[src/rtl/mem_port_arbiter.sv]
// mem_port_arbiter: shares one synchronous single-port RAM between NUM_CH
// requesters. Channel 0 (debugger) always wins. Channels 1..NUM_CH-1 use
// fixed priority (lowest index wins) by default. Defining ARB_ROUND_ROBIN_EN
// builds a rotating-priority pointer for those channels instead.
// Read data returns READ_LATENCY cycles after the address, is captured into a
// per-channel hold register, and is flagged by a one-cycle o_valid pulse.
//
// Handshake: i_req[k] acts as valid and o_grant[k] acts as ready. An access
// transfers in any cycle where both are high. A requester keeps i_req,
// i_rw, address and data stable until it sees its grant. There is no queuing.
module mem_port_arbiter #(
  parameter int NUM_CH       = 2,
  parameter int ADDR_W       = 16,
  parameter int DATA_W       = 8,
  parameter int READ_LATENCY = 1
) (
  input  logic                     i_clk,
  input  logic                     i_reset,
  input  logic [NUM_CH-1:0]        i_req,
  input  logic [NUM_CH-1:0]        i_rw,
  input  logic [NUM_CH*ADDR_W-1:0] i_address,
  input  logic [NUM_CH*DATA_W-1:0] i_data,
  output logic [NUM_CH-1:0]        o_grant,
  output logic [NUM_CH*DATA_W-1:0] o_data,
  output logic [NUM_CH-1:0]        o_valid,
  output logic                     o_mem_en,
  output logic                     o_mem_wea,
  output logic [ADDR_W-1:0]        o_mem_address,
  output logic [DATA_W-1:0]        o_mem_data,
  input  logic [DATA_W-1:0]        i_mem_data
);

  localparam int CH_W = (NUM_CH > 1) ? $clog2(NUM_CH) : 1;
  localparam logic [CH_W-1:0] FIRST_CH = CH_W'(1);
  localparam logic [CH_W-1:0] LAST_CH  = CH_W'(NUM_CH - 1);

  logic [NUM_CH-1:0] grant;
  logic [CH_W-1:0]   gidx;
  logic              found;
  int                cand;
  logic [CH_W-1:0]   cand_idx;
  logic              any_grant;
  logic              rd_push;

`ifdef ARB_ROUND_ROBIN_EN
  // Channel that gets first look among 1..NUM_CH-1 in the current cycle
  logic [CH_W-1:0]   rr_ptr;
`endif

  // Read tags: one entry per RAM latency stage, carrying the owning channel
  logic              tag_vld [READ_LATENCY];
  logic [CH_W-1:0]   tag_ch  [READ_LATENCY];
  logic              out_vld;
  logic [CH_W-1:0]   out_ch;

  // Pick the winner: channel 0 first, then the masters in priority order
  always_comb begin
    grant    = '0;
    gidx     = '0;
    found    = 1'b0;
    cand     = 0;
    cand_idx = '0;
    if (i_req[0]) begin
      grant[0] = 1'b1;
      found    = 1'b1;
    end else begin
      for (int i = 0; i < NUM_CH - 1; i++) begin
`ifdef ARB_ROUND_ROBIN_EN
        cand = int'(rr_ptr) + i;
        if (cand > NUM_CH - 1) cand = cand - (NUM_CH - 1);
`else
        cand = i + 1;
`endif
        cand_idx = CH_W'(cand);
        if (!found && i_req[cand_idx]) begin
          found           = 1'b1;
          gidx            = cand_idx;
          grant[cand_idx] = 1'b1;
        end
      end
    end
  end

  assign any_grant = |grant;
  assign rd_push   = any_grant & i_rw[gidx];
  assign o_grant   = grant;
  assign o_mem_en  = any_grant;
  assign o_mem_wea = any_grant & ~i_rw[gidx];
  assign o_mem_address = any_grant ? i_address[int'(gidx)*ADDR_W +: ADDR_W] : '0;
  assign o_mem_data    = any_grant ? i_data[int'(gidx)*DATA_W +: DATA_W] : '0;

`ifdef ARB_ROUND_ROBIN_EN
  // Advance the pointer past the master just served; channel 0 and idle leave it alone
  always_ff @(posedge i_clk or posedge i_reset) begin
    if (i_reset) begin
      rr_ptr <= FIRST_CH;
    end else if (any_grant && (gidx != '0)) begin
      rr_ptr <= (gidx == LAST_CH) ? FIRST_CH : gidx + FIRST_CH;
    end
  end
`endif

  // Shift read tags alongside the RAM's own latency; reset drops anything in flight
  always_ff @(posedge i_clk or posedge i_reset) begin
    if (i_reset) begin
      for (int s = 0; s < READ_LATENCY; s++) begin
        tag_vld[s] <= 1'b0;
        tag_ch[s]  <= '0;
      end
    end else begin
      tag_vld[0] <= rd_push;
      tag_ch[0]  <= gidx;
      for (int s = 1; s < READ_LATENCY; s++) begin
        tag_vld[s] <= tag_vld[s-1];
        tag_ch[s]  <= tag_ch[s-1];
      end
    end
  end

  assign out_vld = tag_vld[READ_LATENCY-1];
  assign out_ch  = tag_ch[READ_LATENCY-1];

  // Capture returning RAM data into the owning channel's hold register and pulse its valid
  always_ff @(posedge i_clk or posedge i_reset) begin
    if (i_reset) begin
      o_data  <= '0;
      o_valid <= '0;
    end else begin
      o_valid <= '0;
      if (out_vld) begin
        o_valid[out_ch]                          <= 1'b1;
        o_data[int'(out_ch)*DATA_W +: DATA_W]    <= i_mem_data;
      end
    end
  end

endmodule

[config.mk]
export PLATFORM = asap7
export DESIGN_NAME = mem_port_arbiter
export DESIGN_NICKNAME = d
export VERILOG_FILES = /design/src/rtl/mem_port_arbiter.sv
export SDC_FILE = /design/constraint.sdc
export NUM_CORES = 1
export LEC_CHECK = 0
export CAP_MARGIN = 20
export CORE_UTILIZATION = 60
export CORNER = TC
export DETAILED_ROUTE_END_ITERATION = 8
export DONT_BUFFER_PORTS = 1
export GPL_ROUTABILITY_DRIVEN = 1
export PLACE_DENSITY = 0.78
export SYNTH_ARGS = -nofsm -noshare
export SYNTH_HDL_FRONTEND = slang
export SYNTH_SLANG_ARGS = --single-unit
[constraint.sdc]
# times in ps, capacitances in fF
create_clock -name i_clk -period 340 [get_ports i_clk]
set_input_delay 34 -clock i_clk [delete_from_list [all_inputs] [get_ports i_clk]]
set_output_delay 34 -clock i_clk [all_outputs]
set_load 2 [all_outputs]
Word level (Yosys, flattened, before mapping)

Cells that the tools add are included.

Input port bits: 62
Word-level logic and storage cells: 28
Output and inout port bits: 46
Register bits: 20

Magnitude comparators: 3
$add $sub $neg: 1
Reduce and logical (&&, ||, !) cells: 2
Bitwise operators: 3
Mux-type cells: 11
Shifts and indexed selects: 4

Operators by type and width:

| cell                      | count |
|---|---|
| $neg A4 Y33               | 1 |
| $shift A8 B33 Y16 const A | 1 |
| $shiftx A8 B33 Y16        | 1 |
| $shiftx A32 B6 Y16        | 1 |
| $bwmux W16                | 1 |
| $mux W16                  | 1 |
| $shiftx A16 B5 Y8         | 1 |
| $mux W8                   | 1 |
| $mux W1                   | 6 |
| $lt A1 B2 Y1 const B      | 2 |
| $and A1 B1 Y1             | 2 |
| $mux W2                   | 1 |
| $reduce_or A2 Y1          | 1 |
| $demux W1 S1              | 1 |
| $ge A1 B1 Y1 const B      | 1 |
| $logic_and A1 B1 Y1       | 1 |
| $not A1 Y1                | 1 |

Depth between registers and ports, before layout

Gate-level depths: netlist of the first run.

Depth after elaboration: 6
Gate-level depth with buffers: 5
Depth with buffers taken out: 3

Least setup slack after synthesis of the first run

Ideal clock, no wire load.

Path type: reg-to-reg
Start point: register tag_vld, in the netlist out_vld
End point: register o_data[0]
Setup time: 19.8 ps
Path buffers: 0
Arrival: 155.7 ps
Period minus slack after synthesis: 175.5 ps
Cell stages (with the launch flop): 4
Slack: 164.5 ps
Cell sequence: DFFASRHQNx1 INVx2 NAND2x1 AO21x1

RTL lines:

| what                              | RTL line | source |
|---|---|---|
| from (decl)                       | 51       | `logic tag_vld [READ_LATENCY];` |
| from (signal, indexed assignment) | 114      | `tag_vld[s] <= tag_vld[s-1];` |
| to (signal, indexed assignment)   | 132      | `o_data[int'(out_ch)*DATA_W +: DATA_W] <= i_mem_data;` |
| to (decl)                         | 24       | `output logic [NUM_CH*DATA_W-1:0] o_data,` |

Final worst setup path of the first run

Start point: register tag_ch, in the netlist out_ch
End point: register o_data[12]

Longest elaborated chain between the ends: 3
Elaborated cells between the ends (all ways): 4
Those cells by class: add/sub (1); shift (2); mux (1)

Ends and longest elaborated chain:

| what                                                    | RTL line | source |
|---|---|---|
| from (decl)                                             | 52       | `logic [CH_W-1:0] tag_ch [READ_LATENCY];` |
| from (signal, indexed assignment)                       | 115      | `tag_ch[s] <= tag_ch[s-1];` |
| $neg A4 Y33 (*)                                         | 132      |  |
| $shiftx A8 B33 Y16 or $shift A8 B33 Y16 (tied branches) | 132      |  |
| $bwmux W16 (*)                                          | 132      |  |

Every way passes the cells marked *; elsewhere a longest branch is shown, timed or not.
A chain may end at the register's enable or synchronous reset.

==> results.py, run 1 <==
metrics = {
    "critical_path": {
        "startpoint": "out_ch",
        "cp-end-kind": "flop",
        "crit_chain": "NOR2x2, NOR2x1, AO21x1",
        "crit_type": "reg2reg",
        "worst-path-buf-inv": 0,
        "worstPathMaxFanout": 16,
        "cpLargestDelayFamily": "flip-flops",
        "regToRegSetupSlack_ps": 127,
        "r2r-end": "o_data[12]",
        "cpPeakStageDelay_ps": 101,
        "cp_slowest_cell": "DFFASRHQNx1",
        "start_kind": "flop",
        "cp.arrival_ps": 243,
        "worstPathRequired_ps": 370,
        "r2r-start": "out_ch",
        "rr_worst_depth": 3,
    },
    "clocking": {
        "cts-htree-levels": 1,
        "cts_sinks": 20,
        "ctsHoldBuffers": 10,
        "numCtsBuffers": 3,
        "cts_tree": "built",
        "clkTransAtPathRegs_ps": 31,
        "post_cts_resized": 0,
        "cts_root_buffer": "BUFx2",
        "clockBufferDepth": 2,
        "cts_setup_buffers": 0,
        "clk_latency_ps": 45,
    },
    "sta": {
        "relSlewSlack_pct": 48.9,
        "hold_violations": 0,
        "finalSetupViolCount": 0,
        "tns_ps": 0,
        "min_period_ps": 213,
        "worst_pin_slew_ps": 163,
        "fmax_mhz": 4700,
        "rsz0062_at_grt": "false",
        "skew_ps": 3.22,
        "final.period_utilization_pct": 62.6,
        "maxSlewViolCount": 0,
    },
    "synth": {
        "synth_top_area_share_pct": 45.3,
        "synthTopCellsByArea": "DFFASRHQNx1, AO22x2, AO21x1",
        "synthesis.area_sq_um": 16.8,
        "synth-seq-area-share_pct": 45.3,
        "yosysWarnings": 1,
        "synth_area_per_cell_sq_um": 0.144,
        "yosysTopAreaCell": "DFFASRHQNx1",
        "synth_cells": 116,
        "ys_ff_latch": 20,
        "synth.distinct_cells": 19,
    },
    "power": {
        "p_per_area_nw_per_um2": 8710,
        "p_leak_nw": 10.4,
        "total_power_mw": 0.164,
        "ir_drop_uv": 4490,
    },
    "layout": {
        "final_area_sq_um": 18.8,
        "final_common_cell": "INVx1",
        "layout_common_cells": "INVx1, DFFASRHQNx1, TIEHIx1",
        "fin_nets": 204,
        "final_util_pct": 70.0,
        "final_cells": 179,
        "area_growth_pct": 12.3,
        "n_antenna_cell": 0,
        "drive_gt1_share_pct": 28.4,
    },
    "place": {
        "place.gp.congestion": 0.516,
        "hpwl_microns": 304,
        "dp_cells": 164,
        "io_buffers": 0,
        "placed_area_sq_um": 17.6,
    },
    "global_routing": {
        "grt_pass1_wl_microns": 520,
        "use_m2_pct": 14.9,
        "grt_max_degree": 30,
        "track_usage_pct": 7.67,
        "grt_use_m3_pct": 13.2,
        "use_m4_pct": 7.15,
        "grt_pass1_vias": 1225,
        "busiest_layer": "M2",
        "gr-total-overflow": 0,
    },
    "worst_hold_path": {
        "min_to": "out_ch",
        "whs_path_depth": 2,
        "min_from": "i_req[0]",
        "min_path_type": "in2reg",
    },
    "run": {
        "max_cap_violations": 0,
    },
    "floorplanning": {
        "die_y_microns": 7.28,
        "fp.coreArea_sq_um": 26.9,
        "initial_core_util_pct": 62.3,
        "die_area_sq_um": 53.1,
        "fp.dieW_microns": 7.28,
        "std_cell_rows": 19,
        "io_pins": 108,
    },
    "routing": {
        "vias": 1223,
        "wl_per_cell_microns": 2.04,
        "drtIter0Drc": 13,
        "drtPass1Iterations": 2,
        "wirelength_microns": 366,
        "via_per_inst": 6.83,
        "drc": 0,
        "drtAntennaViolNets": 0,
    },
    "run_status": {
        "status": "complete, no violations",
    },
}
-- how the worst max path moves through the flow --
stage	end	slack (ps)	cells after the start
after floorplan	o_data[0]	164	3
after global placement	o_data[9]	140	3
after detailed placement	o_data[15]	133	3
after CTS	o_data[13]	129	3
after global routing	o_data[8]	119	3
final	o_data[12]	127	3
-- routing by layer --
layer | wire [microns] | part of all wire (%) | vias to the layer above
M6 | 0 | 0 | 0
M3 | 147 | 40 | 148
M4 | 75 | 20 | 71
M5 | 45 | 12 | 0
M7 | 0 | 0 | -
M1 | - | - | 420
M2 | 98 | 27 | 584
-- synth_stat cells (all sizes together) --
master	n
INV	24
AO21	15
NAND2	1
OA21	1
OR2	1
NOR2	8
AND2	1
TIEHI	1
AND3	8
AO22	26
OR3	1
BUF	9
DFFASRHQN	20
-- layout make-up --
cell class,count,area [sq um]
clock buffer,4,0.394
tie,20,0.875
timing repair buffer,11,0.802
multi-input combinational,62,6.97
inverter,24,1.08
fill,141,8.06
tap,38,1.11
sequential,20,7.58
-- logic make-up (layout without fill, tap and decap cells) --
family                 count (synthesis)  in the layout  share of synthesized area [%]
AOI/OAI and AO/OA                     42             42                           30.5
buffers and inverters                 33             39                           12.9
DFF                                   20             20                           45.3
other                                  1             20                          0.261
and+or+nand+nor                       20             20                           11.1
-- report_power, final --
part | internal, mW | switching, mW | total [mW]
Clock | 0.0189 | 0.0201 | 0.0391
Sequential | 0.0691 | 0.00659 | 0.0757
Combinational | 0.0200 | 0.0291 | 0.0490
-- sequential cells by signal (all words and copies together), names as in the netlist --
| signal | flops |
|---|---|
| out_vld | 1 |
| o_valid | 2 |
| o_data | 16 |
| out_ch | 1 |
-- through the flow --
stage                     worst slack [ps]  hold slack, ps
after detailed placement               133            42.3
after global routing                   119           0.624
final                                  127            2.15
after global placement                 140            41.7
after CTS                              129           0.148
after floorplan                        164            41.4
No activity file was read; power rests on OpenSTA's default activity.
==> run 2, diff against run 1 <==
- CORE_UTILIZATION: 60 -> 55
- PLACE_DENSITY: 0.78 -> 0.76
- clock period: 340 -> 180 ps (I/O delays scaled with it)
==> results.py, run 2 (same netlist as run 1, synthesis figures left out) <==
metrics = {
    "run_status": {
        "status": "complete, no violations",
    },
    "place": {
        "hpwl_microns": 322,
        "place.gp.congestion": 0.524,
        "io_buffers": 0,
        "pre_cts_ws_ps": -10.1,
    },
    "worst_hold_path": {
        "min_to": "o_data[3]",
        "min_from": "i_mem_data[3]",
        "min_path_type": "in2reg",
        "whs_path_depth": 3,
    },
    "power": {
        "switching_share_pct": 34.2,
        "total_power_mw": 0.320,
        "p_per_area_nw_per_um2": 15700,
        "comb_power_share_pct": 32.6,
        "p_switching_mw": 0.109,
        "p_clk_share_pct": 23.3,
        "pwr-share-seq_pct": 44.1,
        "p_int_mw": 0.211,
        "ir_drop_uv": 8810,
        "p_leak_nw": 12.5,
    },
    "clocking": {
        "clk_latency_ps": 46,
        "clkTransAtPathRegs_ps": 33,
        "numCtsBuffers": 3,
        "cts_root_buffer": "BUFx2",
        "cts_tree": "built",
        "cts-htree-levels": 1,
        "clockBufferDepth": 2,
        "cts_sinks": 20,
    },
    "layout": {
        "area_growth_pct": 21.9,
        "drive_gt1_share_pct": 36.7,
        "layout_common_cells": "BUFx2, INVx1, DFFASRHQNx1, TIEHIx1, AO22x2",
        "fin_nets": 221,
        "reg.largest.list": "o_data: 16 flops, o_valid: 2 flops",
        "largest_reg_flops": 16,
        "final_common_cell": "BUFx2",
        "top_register": "o_data",
        "n_antenna_cell": 0,
    },
    "routing": {
        "vias": 1304,
        "drtAntennaViolNets": 0,
        "drc": 0,
        "drtPass1Iterations": 2,
        "via_per_inst": 6.59,
        "drtIter0Drc": 26,
        "wl_per_cell_microns": 2.06,
        "wirelength_microns": 408,
    },
    "floorplanning": {
        "die_y_microns": 7.52,
        "initial_core_util_pct": 56.9,
        "die_area_sq_um": 56.5,
        "fp.coreArea_sq_um": 29.5,
        "std_cell_rows": 20,
        "io_pins": 108,
        "fp.dieW_microns": 7.52,
    },
    "critical_path": {
        "r2r-start": "out_vld",
        "cp.arrival_ps": 206,
        "cp_slowest_cell": "DFFASRHQNx1",
        "crit_chain": "BUFx3, NOR2x2, BUFx6f, NOR2x1, AO21x1",
        "rr_worst_depth": 5,
        "cpPeakStageDelay_ps": 69,
        "r2r-end": "o_data[10]",
        "worstPathMaxFanout": 10,
        "crit_type": "reg2reg",
        "cp-end-kind": "flop",
        "regToRegSetupSlack_ps": 5,
        "start_kind": "flop",
        "worstPathRequired_ps": 210,
    },
    "sta": {
        "hold_violations": 0,
        "fmax_mhz": 5700,
        "min_period_ps": 175,
        "skew_ps": 3.62,
        "maxSlewViolCount": 0,
        "worst_pin_slew_ps": 163,
        "layout_setup_ws_ps": 4.60,
        "finalSetupViolCount": 0,
        "rsz0062_at_grt": "false",
        "relSlewSlack_pct": 49.0,
        "final.period_utilization_pct": 97.4,
    },
    "global_routing": {
        "track_usage_pct": 8.72,
        "grt_pass1_vias": 1299,
        "gr-total-overflow": 0,
        "grt_max_degree": 30,
        "grt_pass1_wl_microns": 633,
    },
    "run": {
        "max_cap_violations": 0,
    },
}
==> run 2: changes by cell type in the layout (fill, tap and decap cells not counted), sizes merged <==
cell,previous run,this run
BUF,15,32
==> run 2: final cells by class <==
type,count,area [sq um]
Clock buffer,4,0.394
Multi-Input combinational cell,62,7.03
Timing Repair Buffer,28,2.30
Tie cell,20,0.875
Sequential cell,20,7.58
Tap cell,40,1.17
Inverter,24,1.08
Fill cell,140,9.03
==> run 2: worst max-delay path by stage <==
stage          cells past startpoint    start  slack (ps)          to
2_1_floorplan                      3  out_vld           4   o_data[0]
3_3_place_gp                       3  out_vld          -2   o_data[5]
3_5_place_dp                       3  out_vld         -10   o_data[5]
4_1_cts                            4   out_ch         0.7   o_data[8]
5_1_grt                            5  out_vld         0.2   o_data[8]
6_report                           5  out_vld           5  o_data[10]
==> run 2: worst max-delay path: cells and delay by family (launching register included) <==
family / cells / cell delay (ps)
flip-flops: 1 / 69
AO/OA/AOI/OAI: 1 / 17
AND/OR/NAND/NOR: 2 / 24
buffers and inverters: 2 / 49
==> run 2: what timing repair did <==
action / CTS / global route
pin swaps: 1 / 0
hold endpoints to repair: 38 / 0
cloned: 0 / 0
setup buffers: 3 / 1
resized for setup: 1 / 0
hold buffers: 22 / 0
setup endpoints to repair: 11 / 10
==> run 2: layer usage <==
layer  global-route usage, %  routed length [microns]  vias to the layer above
M1                         -                        -                      454
M2                      16.6                      111                      637
M3                      15.3                      173                      163
M4                      6.47                       85                       50
M5                      5.36                       39                        0
M6                         0                        0                        0
M7                         0                        0                        -
==> run 2: metrics by stage <==
stage | std cells | hold slack (ps) | TNS (ps) | utilization [%] | cell area, sq um
finish | 198 | 2.64 | 0 | 69.4 | 20.4
detailed placement | 168 | 26.2 | -67.5 | 60.6 | 17.8
global route | 198 | 1.75 | 0 | 69.4 | 20.4
CTS | 197 | 2.32 | 0 | 68.9 | 20.3
floorplan | 135 | 25.4 | 0 | - | 17.6
global placement | 168 | 25.8 | -15.1 | 60.6 | 17.8
==> run 2: power groups by stage <==
| stage | sequential (mW) | combinational, mW | clock [mW] |
|---|---|---|---|
| global route | 0.142 | 0.110 | 0.0782 |
| finish | 0.141 | 0.104 | 0.0746 |
| global placement | 0.145 | 0.0895 | 0 |
| floorplan | 0.144 | 0.0898 | 0 |
| CTS | 0.142 | 0.103 | 0.0750 |
| detailed placement | 0.145 | 0.0904 | 0 |
